[src/rtl/legv8_ctrl_pkg.sv]
// Shared definitions for the LEGv8 multicycle control unit.
//   - state_t       : sequencing states (RST, FETCH, DECODE, EXECUTE, HALT)
//   - insn_class_t  : instruction classes recognised by the decoder
//   - OP_*          : opcode field values (11/10/8/6-bit, aligned at IR[31])
//   - FS_*          : ALU function-select codes, as the datapath ALU encodes them
//   - PS_*/DS_*/AS_*: PC-select, data-select and address-select encodings
//   - CW_*          : bit offsets of each ControlWord field
//   - classify()    : maps an instruction word to its class
package legv8_ctrl_pkg;

  typedef enum logic [2:0] {
    ST_RST, ST_FETCH, ST_DECODE, ST_EXECUTE, ST_HALT
  } state_t;

  typedef enum logic [3:0] {
    CL_NONE, CL_ADD, CL_SUB, CL_AND, CL_ORR, CL_ADDS, CL_SUBS,
    CL_ADDI, CL_SUBI, CL_LDUR, CL_STUR, CL_B, CL_CBZ, CL_CBNZ, CL_BCOND
  } insn_class_t;

  localparam logic [10:0] OP_ADD   = 11'b100_0101_1000;
  localparam logic [10:0] OP_SUB   = 11'b110_0101_1000;
  localparam logic [10:0] OP_AND   = 11'b100_0101_0000;
  localparam logic [10:0] OP_ORR   = 11'b101_0101_0000;
  localparam logic [10:0] OP_ADDS  = 11'b101_0101_1000;
  localparam logic [10:0] OP_SUBS  = 11'b111_0101_1000;
  localparam logic [10:0] OP_LDUR  = 11'b111_1100_0010;
  localparam logic [10:0] OP_STUR  = 11'b111_1100_0000;
  localparam logic [9:0]  OP_ADDI  = 10'b10_0100_0100;
  localparam logic [9:0]  OP_SUBI  = 10'b11_0100_0100;
  localparam logic [7:0]  OP_CBZ   = 8'b1011_0100;
  localparam logic [7:0]  OP_CBNZ  = 8'b1011_0101;
  localparam logic [7:0]  OP_BCOND = 8'b0101_0100;
  localparam logic [5:0]  OP_B     = 6'b00_0101;

  localparam logic [4:0] FS_AND    = 5'b00000;
  localparam logic [4:0] FS_ORR    = 5'b00100;
  localparam logic [4:0] FS_ADD    = 5'b01000;
  localparam logic [4:0] FS_SUB    = 5'b01001;
  localparam logic [4:0] FS_PASS_B = 5'b10100;

  localparam logic [1:0] PS_HOLD  = 2'b00;
  localparam logic [1:0] PS_INC   = 2'b01;
  localparam logic [1:0] PS_PC_K  = 2'b10;

  localparam logic [1:0] DS_ALU   = 2'b00;
  localparam logic [1:0] DS_STORE = 2'b01;
  localparam logic [1:0] DS_MEM   = 2'b11;

  localparam logic AS_ALU = 1'b0;
  localparam logic AS_PC  = 1'b1;

  localparam int CW_SB    = 0;
  localparam int CW_SA    = 5;
  localparam int CW_DA    = 10;
  localparam int CW_RW    = 15;
  localparam int CW_MW    = 16;
  localparam int CW_SIZE  = 17;
  localparam int CW_C0    = 19;
  localparam int CW_FS    = 20;
  localparam int CW_SL    = 25;
  localparam int CW_IL    = 26;
  localparam int CW_BSEL  = 27;
  localparam int CW_PCSEL = 28;
  localparam int CW_PS    = 29;
  localparam int CW_DS    = 31;
  localparam int CW_AS    = 33;
  localparam int CW_WIDTH = 34;

  // Widest opcode fields are tested first so a short opcode never shadows a
  // longer one that shares its leading bits.
  function automatic insn_class_t classify(input logic [31:0] ir);
    insn_class_t cls;
    cls = CL_NONE;
    case (ir[31:21])
      OP_ADD:  cls = CL_ADD;
      OP_SUB:  cls = CL_SUB;
      OP_AND:  cls = CL_AND;
      OP_ORR:  cls = CL_ORR;
      OP_ADDS: cls = CL_ADDS;
      OP_SUBS: cls = CL_SUBS;
      OP_LDUR: cls = CL_LDUR;
      OP_STUR: cls = CL_STUR;
      default: begin
        if (ir[31:22] == OP_ADDI)       cls = CL_ADDI;
        else if (ir[31:22] == OP_SUBI)  cls = CL_SUBI;
        else if (ir[31:24] == OP_CBZ)   cls = CL_CBZ;
        else if (ir[31:24] == OP_CBNZ)  cls = CL_CBNZ;
        else if (ir[31:24] == OP_BCOND) cls = CL_BCOND;
        else if (ir[31:26] == OP_B)     cls = CL_B;
      end
    endcase
    return cls;
  endfunction

endpackage

[src/rtl/legv8_imm_gen.sv]
// Immediate extraction/extension for the LEGv8 control unit.
//   field : IR[25:0], the part of the instruction that holds every immediate
//   cls   : decoded instruction class
//   imm   : 64-bit constant for the datapath B-mux / PC adder
// Branch offsets are reduced by 4 because PC has already advanced in FETCH.
module legv8_imm_gen
  import legv8_ctrl_pkg::*;
(
  input  logic [25:0]  field,
  input  insn_class_t  cls,
  output logic [63:0]  imm
);

  function automatic logic signed [63:0] sext9(input logic [8:0] v);
    return {{55{v[8]}}, v};
  endfunction

  function automatic logic signed [63:0] sext21(input logic [20:0] v);
    return {{43{v[20]}}, v};
  endfunction

  function automatic logic signed [63:0] sext28(input logic [27:0] v);
    return {{36{v[27]}}, v};
  endfunction

  logic signed [63:0] b_off;
  logic signed [63:0] cb_off;

  assign b_off  = sext28({field[25:0], 2'b00}) - 64'sd4;
  assign cb_off = sext21({field[23:5], 2'b00}) - 64'sd4;

  always_comb begin
    imm = '0;
    case (cls)
      CL_ADDI, CL_SUBI:          imm = {52'd0, field[21:10]};
      CL_LDUR, CL_STUR:          imm = sext9(field[20:12]);
      CL_B:                      imm = b_off;
      CL_CBZ, CL_CBNZ, CL_BCOND: imm = cb_off;
      default:                   imm = '0;
    endcase
  end

endmodule

[src/rtl/legv8_control_unit.sv]
// Multicycle FETCH -> DECODE -> EXECUTE control unit for the LEGv8 datapath.
//   clock        : system clock, rising edge
//   reset        : asynchronous, active-low
//   IR_out       : instruction register contents from the datapath
//   status       : [4:1] stored {V,C,N,Z}, [0] live ALU zero
//   ControlWord  : 34-bit datapath control word
//   constant     : 64-bit immediate for B-mux / PC adder
//   halted       : high while in HALT
//   insn_retired : count of completed EXECUTE cycles (wraps)
module legv8_control_unit
  import legv8_ctrl_pkg::*;
#(
  parameter int INSN_COUNT_WIDTH = 32
) (
  input  logic                        clock,
  input  logic                        reset,
  input  logic [31:0]                 IR_out,
  input  logic [4:0]                  status,
  output logic [33:0]                 ControlWord,
  output logic [63:0]                 constant,
  output logic                        halted,
  output logic [INSN_COUNT_WIDTH-1:0] insn_retired
);

  state_t      state, state_nxt;
  insn_class_t cls;
  logic [63:0] imm;

  assign cls = classify(IR_out);

  legv8_imm_gen u_imm_gen (
    .field (IR_out[25:0]),
    .cls   (cls),
    .imm   (imm)
  );

  // flags = {V,C,N,Z}; unlisted conditions are never taken.
  function automatic logic cond_taken(input logic [3:0] cond, input logic [3:0] flags);
    logic v, c, n, z;
    {v, c, n, z} = flags;
    case (cond)
      4'h0:    return z;
      4'h1:    return !z;
      4'h2:    return c;
      4'h3:    return !c;
      4'hA:    return n == v;
      4'hB:    return n != v;
      4'hC:    return !z && (n == v);
      4'hD:    return z || (n != v);
      default: return 1'b0;
    endcase
  endfunction

  always_ff @(posedge clock or negedge reset) begin
    if (!reset) begin
      state        <= ST_RST;
      insn_retired <= '0;
    end else begin
      state <= state_nxt;
      if (state == ST_EXECUTE) insn_retired <= insn_retired + INSN_COUNT_WIDTH'(1);
    end
  end

  always_comb begin
    state_nxt = state;
    case (state)
      ST_RST:     state_nxt = ST_FETCH;
      ST_FETCH:   state_nxt = ST_DECODE;
      ST_DECODE:  state_nxt = (cls == CL_NONE) ? ST_HALT : ST_EXECUTE;
      ST_EXECUTE: state_nxt = ST_FETCH;
      ST_HALT:    state_nxt = ST_HALT;
      default:    state_nxt = ST_RST;
    endcase
  end

  assign halted = (state == ST_HALT);

  // Outputs are purely combinational from state and IR_out, so an async
  // reset idles the datapath in the same cycle it is asserted.
  logic       as_f, pcsel_f, bsel_f, il_f, sl_f, c0_f, mw_f, rw_f;
  logic [1:0] ds_f, ps_f, size_f;
  logic [4:0] fs_f, da_f, sa_f, sb_f;

  always_comb begin
    as_f = 1'b0; ds_f = DS_ALU; ps_f = PS_HOLD; pcsel_f = 1'b0; bsel_f = 1'b0;
    il_f = 1'b0; sl_f = 1'b0; fs_f = '0; c0_f = 1'b0; size_f = 2'b00;
    mw_f = 1'b0; rw_f = 1'b0; da_f = '0; sa_f = '0; sb_f = '0;
    constant = '0;
    case (state)
      ST_FETCH: begin
        as_f = AS_PC; ds_f = DS_MEM; il_f = 1'b1; ps_f = PS_INC; size_f = 2'b11;
      end
      ST_EXECUTE: begin
        da_f = IR_out[4:0]; sa_f = IR_out[9:5]; sb_f = IR_out[20:16];
        constant = imm;
        case (cls)
          CL_ADD:  begin fs_f = FS_ADD; rw_f = 1'b1; end
          CL_SUB:  begin fs_f = FS_SUB; c0_f = 1'b1; rw_f = 1'b1; end
          CL_AND:  begin fs_f = FS_AND; rw_f = 1'b1; end
          CL_ORR:  begin fs_f = FS_ORR; rw_f = 1'b1; end
          CL_ADDS: begin fs_f = FS_ADD; sl_f = 1'b1; rw_f = 1'b1; end
          CL_SUBS: begin fs_f = FS_SUB; c0_f = 1'b1; sl_f = 1'b1; rw_f = 1'b1; end
          CL_ADDI: begin fs_f = FS_ADD; bsel_f = 1'b1; rw_f = 1'b1; end
          CL_SUBI: begin fs_f = FS_SUB; c0_f = 1'b1; bsel_f = 1'b1; rw_f = 1'b1; end
          CL_LDUR: begin
            as_f = AS_ALU; ds_f = DS_MEM; bsel_f = 1'b1; fs_f = FS_ADD;
            rw_f = 1'b1; size_f = 2'b11;
          end
          CL_STUR: begin
            as_f = AS_ALU; ds_f = DS_STORE; bsel_f = 1'b1; fs_f = FS_ADD;
            sb_f = IR_out[4:0]; mw_f = 1'b1; size_f = 2'b11;
          end
          CL_B: begin ps_f = PS_PC_K; pcsel_f = 1'b1; end
          // Rt is passed through the ALU; status[0] is its live zero flag.
          CL_CBZ: begin
            fs_f = FS_PASS_B; sb_f = IR_out[4:0];
            ps_f = status[0] ? PS_PC_K : PS_HOLD;
          end
          CL_CBNZ: begin
            fs_f = FS_PASS_B; sb_f = IR_out[4:0];
            ps_f = status[0] ? PS_HOLD : PS_PC_K;
          end
          CL_BCOND: ps_f = cond_taken(IR_out[3:0], status[4:1]) ? PS_PC_K : PS_HOLD;
          default: ;
        endcase
      end
      default: ;
    endcase
  end

  always_comb begin
    ControlWord                  = '0;
    ControlWord[CW_AS]           = as_f;
    ControlWord[CW_DS +: 2]      = ds_f;
    ControlWord[CW_PS +: 2]      = ps_f;
    ControlWord[CW_PCSEL]        = pcsel_f;
    ControlWord[CW_BSEL]         = bsel_f;
    ControlWord[CW_IL]           = il_f;
    ControlWord[CW_SL]           = sl_f;
    ControlWord[CW_FS +: 5]      = fs_f;
    ControlWord[CW_C0]           = c0_f;
    ControlWord[CW_SIZE +: 2]    = size_f;
    ControlWord[CW_MW]           = mw_f;
    ControlWord[CW_RW]           = rw_f;
    ControlWord[CW_DA +: 5]      = da_f;
    ControlWord[CW_SA +: 5]      = sa_f;
    ControlWord[CW_SB +: 5]      = sb_f;
  end

endmodule

[config.mk]
export PLATFORM = asap7
export DESIGN_NAME = legv8_control_unit
export DESIGN_NICKNAME = d
export VERILOG_FILES = /design/src/rtl/legv8_ctrl_pkg.sv /design/src/rtl/legv8_imm_gen.sv /design/src/rtl/legv8_control_unit.sv
export SDC_FILE = /design/constraint.sdc
export NUM_CORES = 1
export LEC_CHECK = 0
export BUFFER_PORTS_ARGS = -buffer_cell BUFx2_ASAP7_75t_R
export CAP_MARGIN = 20
export CORE_UTILIZATION = 31
export CORNER = BC
export DETAILED_ROUTE_END_ITERATION = 7
export GPL_TIMING_DRIVEN = 0
export MAX_ROUTING_LAYER = M5
export PLACE_DENSITY_LB_ADDON = 0.15
export SYNTH_ARGS = -nofsm -noshare
export SYNTH_HDL_FRONTEND = slang
export SYNTH_SLANG_ARGS = --single-unit
export TNS_END_PERCENT = 10
[constraint.sdc]
# times in ps, capacitances in fF
create_clock -name clock -period 505 [get_ports clock]
set_input_delay 126.25 -clock clock [delete_from_list [all_inputs] [get_ports clock]]
set_output_delay 126.25 -clock clock [all_outputs]
set_load 1 [all_outputs]
==> results of run 1 <==
==> cell usage after synthesis <==
library cell,instances
NOR2x1_ASAP7_75t_R,12
NAND3x2_ASAP7_75t_R,1
OR4x1_ASAP7_75t_R,26
OAI21x1_ASAP7_75t_R,16
OA33x2_ASAP7_75t_R,1
AOI22x1_ASAP7_75t_R,1
INVx1_ASAP7_75t_R,53
AND2x2_ASAP7_75t_R,46
AOI211x1_ASAP7_75t_R,1
AO221x1_ASAP7_75t_R,5
AND4x1_ASAP7_75t_R,9
OA22x2_ASAP7_75t_R,3
DFFASRHQNx1_ASAP7_75t_R,35
NAND2x1_ASAP7_75t_R,18
BUFx3_ASAP7_75t_R,7
AO22x1_ASAP7_75t_R,11
OA21x2_ASAP7_75t_R,32
OR5x1_ASAP7_75t_R,13
TIELOx1_ASAP7_75t_R,1
AO31x2_ASAP7_75t_R,1
AND5x1_ASAP7_75t_R,3
AO32x1_ASAP7_75t_R,1
XOR2x2_ASAP7_75t_R,4
NAND3x1_ASAP7_75t_R,2
BUFx2_ASAP7_75t_R,78
OAI22x1_ASAP7_75t_R,2
XNOR2x1_ASAP7_75t_R,1
OR5x2_ASAP7_75t_R,1
OR2x2_ASAP7_75t_R,12
AOI21x1_ASAP7_75t_R,7
TIEHIx1_ASAP7_75t_R,1
AO21x1_ASAP7_75t_R,28
OR3x1_ASAP7_75t_R,36
XNOR2x2_ASAP7_75t_R,48
OA211x2_ASAP7_75t_R,6
AND3x1_ASAP7_75t_R,14
NOR3x1_ASAP7_75t_R,5
==> layer usage <==
layer,up-vias,track usage
M4,75,0.0238
M2,2993,0.180
M1,2162,-
M6,0,-
M7,-,-
M3,316,0.153
M5,0,0.0206
==> logic make-up (layout without fill, tap and decap cells) <==
logic type / after synthesis / in the layout
AO/OA/AOI/OAI: 115 / 115
buffers and inverters: 138 / 297
other: 2 / 36
AND/OR/NAND/NOR: 198 / 198
flip-flops: 35 / 35
XOR/XNOR: 53 / 53
==> area by class of cell <==
| type | count | area, µm² |
|---|---|---|
| inverters | 53 | 2.32 |
| flip-flops and latches | 35 | 13.3 |
| repair buffers | 151 | 11.0 |
| well taps | 104 | 3.03 |
| clock buffers | 7 | 0.816 |
| clock inverters | 1 | 0.0875 |
| plain buffers | 85 | 6.30 |
| tie cells | 36 | 1.57 |
| multi-input cells | 366 | 40.5 |
| fillers | 1077 | 120 |
==> worst paths after layout <==
check	end	slack, ps	from	cells after the start
setup reg to reg	insn_retired[30]	231	insn_retired[13]	6
setup / recovery	constant[39]	8	IR_out[8]	11
hold reg to reg	insn_retired[31]	42	insn_retired[31]	2
max in group asynchronous	state[2]	379	reset	1
min in group asynchronous	insn_retired[15]	104	reset	1
hold / removal	insn_retired[31]	42	insn_retired[31]	2
==> flip-flops by register name, summed over array words and instances (netlist names) <==
register,cells
state,3
insn_retired,32
==> through the flow <==
step	total power, mW	util	setup TNS, ps
after global routing	0.195	0.397	0
after detailed placement	0.112	0.392	-775
after global placement	0.111	0.392	-689
final	0.187	0.397	0
after CTS	0.189	0.397	0
after floorplan	0.0984	-	0
==> power groups by stage <==
stage	clock network (mW)	logic [mW]	registers, mW
after floorplan	0	0.0399	0.0585
after global placement	0	0.0529	0.0585
after detailed placement	0	0.0532	0.0585
after CTS	0.0788	0.0533	0.0568
after global routing	0.0816	0.0562	0.0567
final	0.0769	0.0536	0.0568
==> worst register-to-register path, stage by stage (launching register included) <==
cell and delay, ps:
DFFASRHQNx1_ASAP7_75t_R 56, OR5x1_ASAP7_75t_R 43, OR4x1_ASAP7_75t_R 32, OR4x1_ASAP7_75t_R 31, OR5x1_ASAP7_75t_R 48, OR4x1_ASAP7_75t_R 31
XNOR2x2_ASAP7_75t_R 21
==> what timing repair did <==
action                                 4_1_cts  5_1_grt
setup buffers                                1        0
setup endpoints to repair                   36       37
resized for setup                            2        3
pin swaps                                    1        0
endpoints found under the hold margin        0        0
==> metrics, run 1 <==
worst setup timing slack at the placement stage -22.7 ps; WL M2 703 µm; n_diodes 0; Crit-path slowest cell OR5x1_ASAP7_75t_R; number of buffers added by the clock tree synthesis step 5; library cell appearing most often on the critical path BUFx2_ASAP7_75t_R; residual DRC count 0; Die W 16.2 µm; complex-gate fraction of the synthesized area 0.206; total power divided by cell area around 2400 nW/µm²; Core Footprint 199 µm²; count of port buffers added during placement 150; number of buffers on the longest clock path 2; largest family of logic cells by synthesized area simple AND/OR/NAND/NOR gates; main area contributors after synthesis DFFASRHQNx1_ASAP7_75t_R (21%), XNOR2x2_ASAP7_75t_R (12%), BUFx2_ASAP7_75t_R (9.1%); final slew viol count 0; RSZ-0062 raised after global routing false; count of TritonRoute iterations in the first routing pass 3; maximum level of the CTS H-tree 2; number of library cell types mapped by synthesis 37; slew at the pin closest to its max-slew limit 114 ps; sum of routed wire length over all layers 1740 µm; count of routing violations after the opening detailed-route iteration 81; Via density approximately 6.6; post-detailed-route wirelength per cell around 2.1 µm; share of the clock period used by the worst path 0.985; synthesized-area fraction occupied by adder cells 0; critical path start-end classification input port to primary output; combined area of all synthesized cells 62.4 µm²; portion of the post-synthesis area used by sequential elements 0.213; largest net degree at the start of global routing 37; highest attainable clock frequency 2010 MHz; simple-gate share of the synthesized area 0.306; Root Driver BUFx4_ASAP7_75t_R; ordered list of cells on the worst path BUFx2 -> OR5x1 -> BUFx3 -> OR4x1 -> BUFx3 -> OR4x1 -> INVx1 -> AO221x1 -> AND2x6 -> BUFx2 -> BUFx2; area share of xor/xnor cells in the synthesized design 0.137; routed length on M3 approximately 800 µm; CTS tree built; DP Cell Count 829; clock slew seen by the registers of the worst setup and hold paths 16 ps; Overall Global Routing Usage 0.101; minimum period implied by the final worst setup slack 497 ps; wire length of the first global-routing pass approximately 2700 µm; Synthesis Warnings 1; effective utilization at floorplan 0.314; total global routing overflow 0; synthesis-stage register bit count 35; top cell type by total area after synthesis DFFASRHQNx1_ASAP7_75t_R; peak supply drop 1150 µV; Req. time, crit path 379 ps; detailed-routed wire length on M4 about 160 µm; die area 262 µm²; internal portion of total power 0.120 mW; die height around 16 µm; proportion of layout cells with a drive suffix above 1 0.548; minimum hold slack 42.4 ps; status finished clean; Placed Instance Area 77.8 µm²; number of standard cells in the final layout excluding fillers 838; kind of capture point of the worst setup path primary output; Max-Cap Viols 0; peak fanout along the critical path 36; clock tree sinks 35; register share of total power 0.303; total number of nets in the final design roughly 770; maximum single-stage delay on the critical path 34 ps; Switching Power 0.0670 mW; GP Congestion 0.635; growth of design area from synthesis to finish 26.6%; number of global-route vias before repair 5109; element type at the critical path start input port; worst path arrival time 371 ps; kind of cell adding the most delay to the critical path simple AND/OR/NAND/NOR gates; share of the synthesized area in the top cell type 0.213; cell area after layout 78.9 µm²; Post-DRT Antenna Nets 0; final hold vios 0; Final setup violation count 0; Switching Share 0.358; total buffers and inverters traversed by the critical path 6; syn_area_per_cell 0.115 µm²; via total after detailed routing roughly 5.5k; I/O pin total 170; Final Worst Setup Slack 7.62 ps; class of the worst hold path register to register; Layout Skew 2.10 ps; part of the power in combinational logic 0.286; number of standard-cell rows in the floorplan 52; later-pin clock latency in the skew report ~41 ps; most common cell after layout, fill and taps aside BUFx2_ASAP7_75t_R; top layer reached by signal wires M5; highest-count cells in the layout ignoring fill and taps BUFx2_ASAP7_75t_R (229), INVx1_ASAP7_75t_R (53), XNOR2x2_ASAP7_75t_R (48), AND2x2_ASAP7_75t_R (45), OR3x1_ASAP7_75t_R (36); max-slew headroom at the worst pin 0.642; clock group share of total power 0.411; synthesized netlist cell count 541; post-DP HPWL 1390 µm; Post-CTS Hold Buffers 0; leakage power 52.5 nW
No activity file was read; power rests on OpenSTA's default activity.
==> run 2: changes to the inputs <==
- PLACE_DENSITY_LB_ADDON: 0.15 -> 0.12
==> run 2 against run 1 <==
  * Sequential power is essentially flat
  * Routed wire length up 0.29%
  * Die area unchanged
  * Sequential cell count did not move
  * Setup slack gained 3.4 ps
  * First-iteration DRC count fell by 14%
  * Combinational power hardly changed
  * Global-route usage about the same
  * Via count rose by 1.0%
  * Critical path type unchanged
==> metrics, run 2 (synthesis gave the netlist of run 1 again) <==
highest-count cells in the layout ignoring fill and taps BUFx2_ASAP7_75t_R (228), INVx1_ASAP7_75t_R (53), XNOR2x2_ASAP7_75t_R (48), AND2x2_ASAP7_75t_R (45), OR3x1_ASAP7_75t_R (36); total power divided by cell area 2400 nW/µm² (+1.1%); kind of capture point of the worst setup path primary output; DP Cell Count 829 (unchanged); effective utilization at floorplan 0.314 (unchanged); sum of routed wire length over all layers 1750 µm (+0.29%); maximum level of the CTS H-tree 2 (unchanged); slew at the pin closest to its max-slew limit 114 ps (-0.934 ps); I/O pin total 170 (unchanged); Via density 6.69 (+1.0%); count of TritonRoute iterations in the first routing pass 4 (+1); die area 262 µm² (unchanged); CTS tree built; highest attainable clock frequency 2020 MHz (+0.69%); Crit-path slowest cell OR5x1_ASAP7_75t_R; minimum period implied by the final worst setup slack 494 ps (-3.39 ps); final hold vios 0 (unchanged); count of port buffers added during placement 150 (unchanged); Die W 16.2 µm (unchanged); total number of nets in the final design 773 (+0.13%); peak fanout along the critical path 18 (-50%); register with the highest flop count insn_retired; clock slew seen by the registers of the worst setup and hold paths 15 ps (about the same); registers with the most flip-flops insn_retired x32, state x3; clock group share of total power 0.417 (+0.006); internal reg-to-reg setup slack 232 ps (+2 ps); maximum single-stage delay on the critical path 33 ps (about the same); Switching Power 0.0643 mW (-4.1%); status finished clean; class of the worst hold path register to register; cells on worst reg2reg path 6 (unchanged); register share of total power 0.300 (-0.003); Core Footprint 199 µm² (unchanged); total buffers and inverters traversed by the critical path 6 (unchanged); Overall Global Routing Usage 0.101 (-0.000168); number of buffers added by the clock tree synthesis step 5 (unchanged); share of the core filled with cells in the final layout 0.398 (+0.000807); growth of design area from synthesis to finish 26.8%; max-slew headroom at the worst pin 0.645 (+0.00292); Post-CTS Hold Buffers 0 (unchanged); part of the power in combinational logic 0.283 (-0.003); post-DP HPWL 1390 µm (+0.29%); worst path arrival time 368 ps (-3 ps); leakage power 52.7 nW (+0.36%); count of routing violations after the opening detailed-route iteration 70 (-14%); ordered list of cells on the worst path BUFx2 -> OR5x1 -> BUFx3 -> OR4x1 -> BUFx3 -> OR4x1 -> INVx1 -> AO221x1 -> AND2x6 -> BUFx2 -> BUFx2; Switching Share 0.339 (-0.0191); launch point of the worst reg-to-reg path insn_retired[13]; Max-Cap Viols 0 (unchanged); peak supply drop 1440 µV (+25%); Layout Skew 1.88 ps (-0.215 ps); number of standard-cell rows in the floorplan 52 (unchanged); kind of cell adding the most delay to the critical path simple AND/OR/NAND/NOR gates; element type at the critical path start input port; most common cell after layout, fill and taps aside BUFx2_ASAP7_75t_R; wire length of the first global-routing pass 2640 µm (-1.1%); WHS Path Cells 2 (unchanged); library cell appearing most often on the critical path BUFx2_ASAP7_75t_R; start point of the worst hold path insn_retired[31]; clock tree sinks 35 (unchanged); number of buffers on the longest clock path 2 (unchanged); via total after detailed routing 5604 (+1.0%); internal portion of total power 0.125 mW (+4.3%); proportion of layout cells with a drive suffix above 1 0.548 (unchanged); flip-flop count of the largest register after layout 32 (unchanged); Root Driver BUFx4_ASAP7_75t_R; total global routing overflow 0 (unchanged); post-detailed-route wirelength per cell 2.08 µm (+0.29%); die height 16.2 µm (unchanged); Final setup violation count 0 (unchanged); final slew viol count 0 (unchanged); Post-DRT Antenna Nets 0 (unchanged); later-pin clock latency in the skew report 41 ps (about the same); residual DRC count 0 (unchanged); end of the worst hold path insn_retired[31]; minimum hold slack 42.3 ps (-0.0557 ps); largest net degree at the start of global routing 37 (unchanged); worst reg2reg endpoint insn_retired[30]; RSZ-0062 raised after global routing false; number of global-route vias before repair 5060 (-0.96%); GP Congestion 0.637 (+0.24%); fillers 1078 (+0.093%); aggregate negative setup slack 0 ps (unchanged); critical path start-end classification input port to primary output; share of the clock period used by the worst path 0.978 (-0.00671); number of standard cells in the final layout excluding fillers 838 (unchanged); Req. time, crit path 379 ps (about the same); n_diodes 0 (unchanged); total power of the final layout 0.190 mW (+1.3%)
[run 2: cell count changes in the layout (fill, tap and decap cells not counted), sizes merged]
| cell | change |
|---|---|
| INV | -1 |
| AND2 | +1 |
[run 2: per-layer routing]
| metal | routed length, µm | GRT usage |
|---|---|---|
| M6 | 0 | - |
| M4 | 152 | 0.0215 |
| M5 | 87 | 0.0245 |
| M3 | 821 | 0.152 |
| M7 | 0 | - |
| M2 | 684 | 0.178 |
[run 2: power groups by stage]
stage / Sequential, mW / Combinational [mW] / Clock (mW)
2_1_floorplan: 0.0585 / 0.0399 / 0
3_3_place_gp: 0.0585 / 0.0531 / 0
3_5_place_dp: 0.0585 / 0.0532 / 0
4_1_cts: 0.0569 / 0.0533 / 0.0808
5_1_grt: 0.0568 / 0.0561 / 0.0840
6_report: 0.0569 / 0.0537 / 0.0792
[run 2: area by class of cell]
type | count | area (µm²) | share of cell area
Tie cell | 36 | 1.57 | 0.0199
Inverter | 53 | 2.32 | 0.0293
Timing Repair Buffer | 151 | 11.0 | 0.139
Sequential cell | 35 | 13.3 | 0.168
Tap cell | 104 | 3.03 | 0.0383
Multi-Input combinational cell | 367 | 40.7 | 0.514
Buffer | 85 | 6.30 | 0.0796
Clock buffer | 7 | 0.919 | 0.0116
[run 2: how the worst max path moves through the flow]
stage               start  cells past startpoint           end
6_report        IR_out[8]                     11  constant[53]
3_3_place_gp    IR_out[8]                     11  constant[31]
2_1_floorplan   IR_out[5]                     10  constant[29]
3_5_place_dp    IR_out[8]                     11  constant[53]
5_1_grt         IR_out[8]                     11  constant[53]
4_1_cts        IR_out[30]                     10  constant[53]
[run 2: stage by stage]
stage / area, µm² / worst slack (ps)
global route: 79.1 / 3.88
global placement: 77.8 / -20.6
floorplan: 63.8 / 9.68
CTS: 78.9 / 2.64
finish: 79.1 / 11.0
detailed placement: 77.8 / -23.5
[run 2: worst reg2reg max path, delay by kind of cell (launching register included)]
family	cells	stage delay [ps]
simple gates	5	184
flops	1	55
xor+xnor	1	21
[run 2: what timing repair did]
item | CTS | global route
pin swaps | 1 | 0
setup buffers | 1 | 0
hold endpoints to repair | 0 | 0
resized for setup | 2 | 3
endpoints found under the setup margin | 36 | 37
gates cloned | 0 | 1
==> run 3: changes to the inputs <==
- BUFFER_PORTS_ARGS: -buffer_cell BUFx2_ASAP7_75t_R -> -buffer_cell BUFx4_ASAP7_75t_R
- CORE_UTILIZATION: 31 -> 53
==> run 3 against run 2 <==
  * Cell count decreased by 3.1%
  * Routed wire length shrank 8.2%
  * Critical path depth did not move
  * First-iteration DRC count increased by 80%
  * Largest cell class unchanged
  * Critical path type unchanged
  * Final area increased by 4.6%
==> metrics, run 3 (synthesis gave the netlist of run 1 again) <==
Root Driver BUFx4_ASAP7_75t_R; kind of capture point of the worst setup path primary output; area of combinational cells with multiple inputs 40.7 µm² (unchanged); class of the worst hold path register to register; peak supply drop 1380 µV (-3.8%); highest-count cells in the layout ignoring fill and taps BUFx4_ASAP7_75t_R (155), BUFx2_ASAP7_75t_R (78), INVx1_ASAP7_75t_R (53), XNOR2x2_ASAP7_75t_R (48), AND2x2_ASAP7_75t_R (45); count of routing violations after the opening detailed-route iteration 126 (+80%); clock slew seen by the registers of the worst setup and hold paths 17 ps (+2 ps); highest attainable clock frequency 2010 MHz (-0.92%); Post-CTS Hold Buffers 0 (unchanged); minimum period implied by the final worst setup slack 499 ps (+4.56 ps); critical path start-end classification input port to primary output; via total after detailed routing 5719 (+2.1%); number of buffers on the longest clock path 2 (unchanged); number of global-route vias before repair 5090 (+0.59%); ordered list of cells on the worst path BUFx4 -> OR5x1 -> BUFx6f -> OR4x1 -> BUFx3 -> OR4x1 -> INVx1 -> AO221x2 -> AND2x6 -> BUFx2 -> BUFx4; Overall Global Routing Usage 0.148 (+0.0477); slew at the pin closest to its max-slew limit 70.7 ps (-42.8 ps); total power divided by cell area 2320 nW/µm² (-3.4%); largest net degree at the start of global routing 37 (unchanged); sum of routed wire length over all layers 1600 µm (-8.2%); most common cell after layout, fill and taps aside BUFx4_ASAP7_75t_R; share of the core filled with cells in the final layout 0.728 (+0.330); wire length of the first global-routing pass 2480 µm (-5.9%); Die W 12.8 µm (-21%); fillers 622 (-42%); GP Congestion 0.673 (+5.7%); aggregate negative setup slack 0 ps (unchanged); element type at the critical path start input port; share of the clock period used by the worst path 0.987 (+0.00903); final slew viol count 0 (unchanged); die height 12.8 µm (-21%); peak fanout along the critical path 18 (unchanged); maximum level of the CTS H-tree 2 (unchanged); growth of design area from synthesis to finish 32.7%; Final setup violation count 0 (unchanged); detailed-routed wire length on M4 225 µm (+48%); effective utilization at floorplan 0.548 (+0.234); count of port buffers added during placement 150 (unchanged); post-DP HPWL 1300 µm (-6.5%); maximum single-stage delay on the critical path 36 ps (+2 ps); routed length on M3 729 µm (-11%); Req. time, crit path 379 ps (about the same); residual DRC count 0 (unchanged); number of standard-cell rows in the floorplan 39 (-25%); Via density 7.04 (+5.3%); register with the highest flop count insn_retired; max-slew headroom at the worst pin 0.779 (+0.134); count of TritonRoute iterations in the first routing pass 3 (-1); total global routing overflow 0 (unchanged); total buffers and inverters traversed by the critical path 6 (unchanged); Max-Cap Viols 0 (unchanged); final hold vios 0 (unchanged); later-pin clock latency in the skew report 42 ps (about the same); total power of the final layout 0.192 mW (+1.1%); I/O pin total 170 (unchanged); Crit-path slowest cell OR5x1_ASAP7_75t_R; WL M2 592 µm (-13%); die area 165 µm² (-37%); clock tree sinks 35 (unchanged); flip-flop count of the largest register after layout 32 (unchanged); registers with the most flip-flops insn_retired x32, state x3; total number of nets in the final design 773 (unchanged); footprint of the flip-flops and latches 13.3 µm² (unchanged); Post-DRT Antenna Nets 0 (unchanged); proportion of layout cells with a drive suffix above 1 0.548 (unchanged); CTS tree built; kind of cell adding the most delay to the critical path simple AND/OR/NAND/NOR gates; Core Footprint 114 µm² (-43%); number of buffers added by the clock tree synthesis step 5 (unchanged); worst path arrival time 372 ps (+5 ps); status finished clean; post-detailed-route wirelength per cell 1.97 µm (-5.3%); leakage power 58.6 nW (+11%); minimum hold slack 42.2 ps (-0.101 ps); n_diodes 0 (unchanged); Layout Skew 3.06 ps (+1.18 ps)
## run 3: cell count changes in the layout (fill, tap and decap cells not counted)
cell,delta
BUFx2_ASAP7_75t_R,-150
AO221x1_ASAP7_75t_R,-1
AND3x2_ASAP7_75t_R,-1
AND3x1_ASAP7_75t_R,+1
BUFx4_ASAP7_75t_R,+150
AO221x2_ASAP7_75t_R,+1
BUFx3_ASAP7_75t_R,-1
BUFx6f_ASAP7_75t_R,+1
## run 3: power by group
group	leakage [nW]	total, mW	switching [mW]	internal, mW
Sequential	3.50	0.0568	0	0.0568
Clock	0.761	0.0796	0.0338	0.0458
Combinational	54.3	0.0553	0.0304	0.0248
## run 3: area by class of cell
cell class | count | share of cell area
repair buffers | 151 | 0.186
plain buffers | 85 | 0.0768
flip-flops and latches | 35 | 0.160
clock buffers | 7 | 0.0111
inverters | 53 | 0.0280
multi-input cells | 367 | 0.491
tie cells | 36 | 0.0190
well taps | 78 | 0.0275
## run 3: timing repair
| action | in CTS | in global routing |
|---|---|---|
| gates cloned | 0 | 1 |
| setup endpoints to repair | 36 | 37 |
| setup buffers | 1 | 0 |
| gates resized for setup | 2 | 5 |
| pin swaps | 1 | 0 |
## run 3: per-layer routing
layer	vias to the layer above	track usage	share of wire
M3	504	0.215	0.46
M6	0	-	0
M7	-	-	0
M1	2164	-	-
M5	0	0.0242	0.034
M4	85	0.0391	0.14
M2	2966	0.278	0.37
## run 3: final timing paths
check,depth (start not counted),startpoint,slack (ps),end
max,11,IR_out[8],6,constant[33]
min,2,insn_retired[31],42,insn_retired[31]
max reg2reg,6,insn_retired[13],231,insn_retired[30]
min reg2reg,2,insn_retired[31],42,insn_retired[31]
max in group asynchronous,1,reset,391,insn_retired[26]
min in group asynchronous,1,reset,93,insn_retired[13]
## run 3: through the flow
step / worst slack (ps) / cell area [µm²] / instances
after floorplan: 9.68 / 63.8 / 575
after global placement: -24.3 / 81.4 / 803
after detailed placement: -28.6 / 81.4 / 803
after CTS: 2.14 / 82.5 / 811
after global routing: -0.468 / 82.8 / 812
final: 6.45 / 82.8 / 812
## run 3: worst reg2reg max path: stages (launching register included)
cell and delay, ps:
DFFASRHQNx1_ASAP7_75t_R 55, OR5x1_ASAP7_75t_R 43, OR4x1_ASAP7_75t_R 33, OR4x1_ASAP7_75t_R 32, OR5x1_ASAP7_75t_R 47, OR4x1_ASAP7_75t_R 31
XNOR2x2_ASAP7_75t_R 21
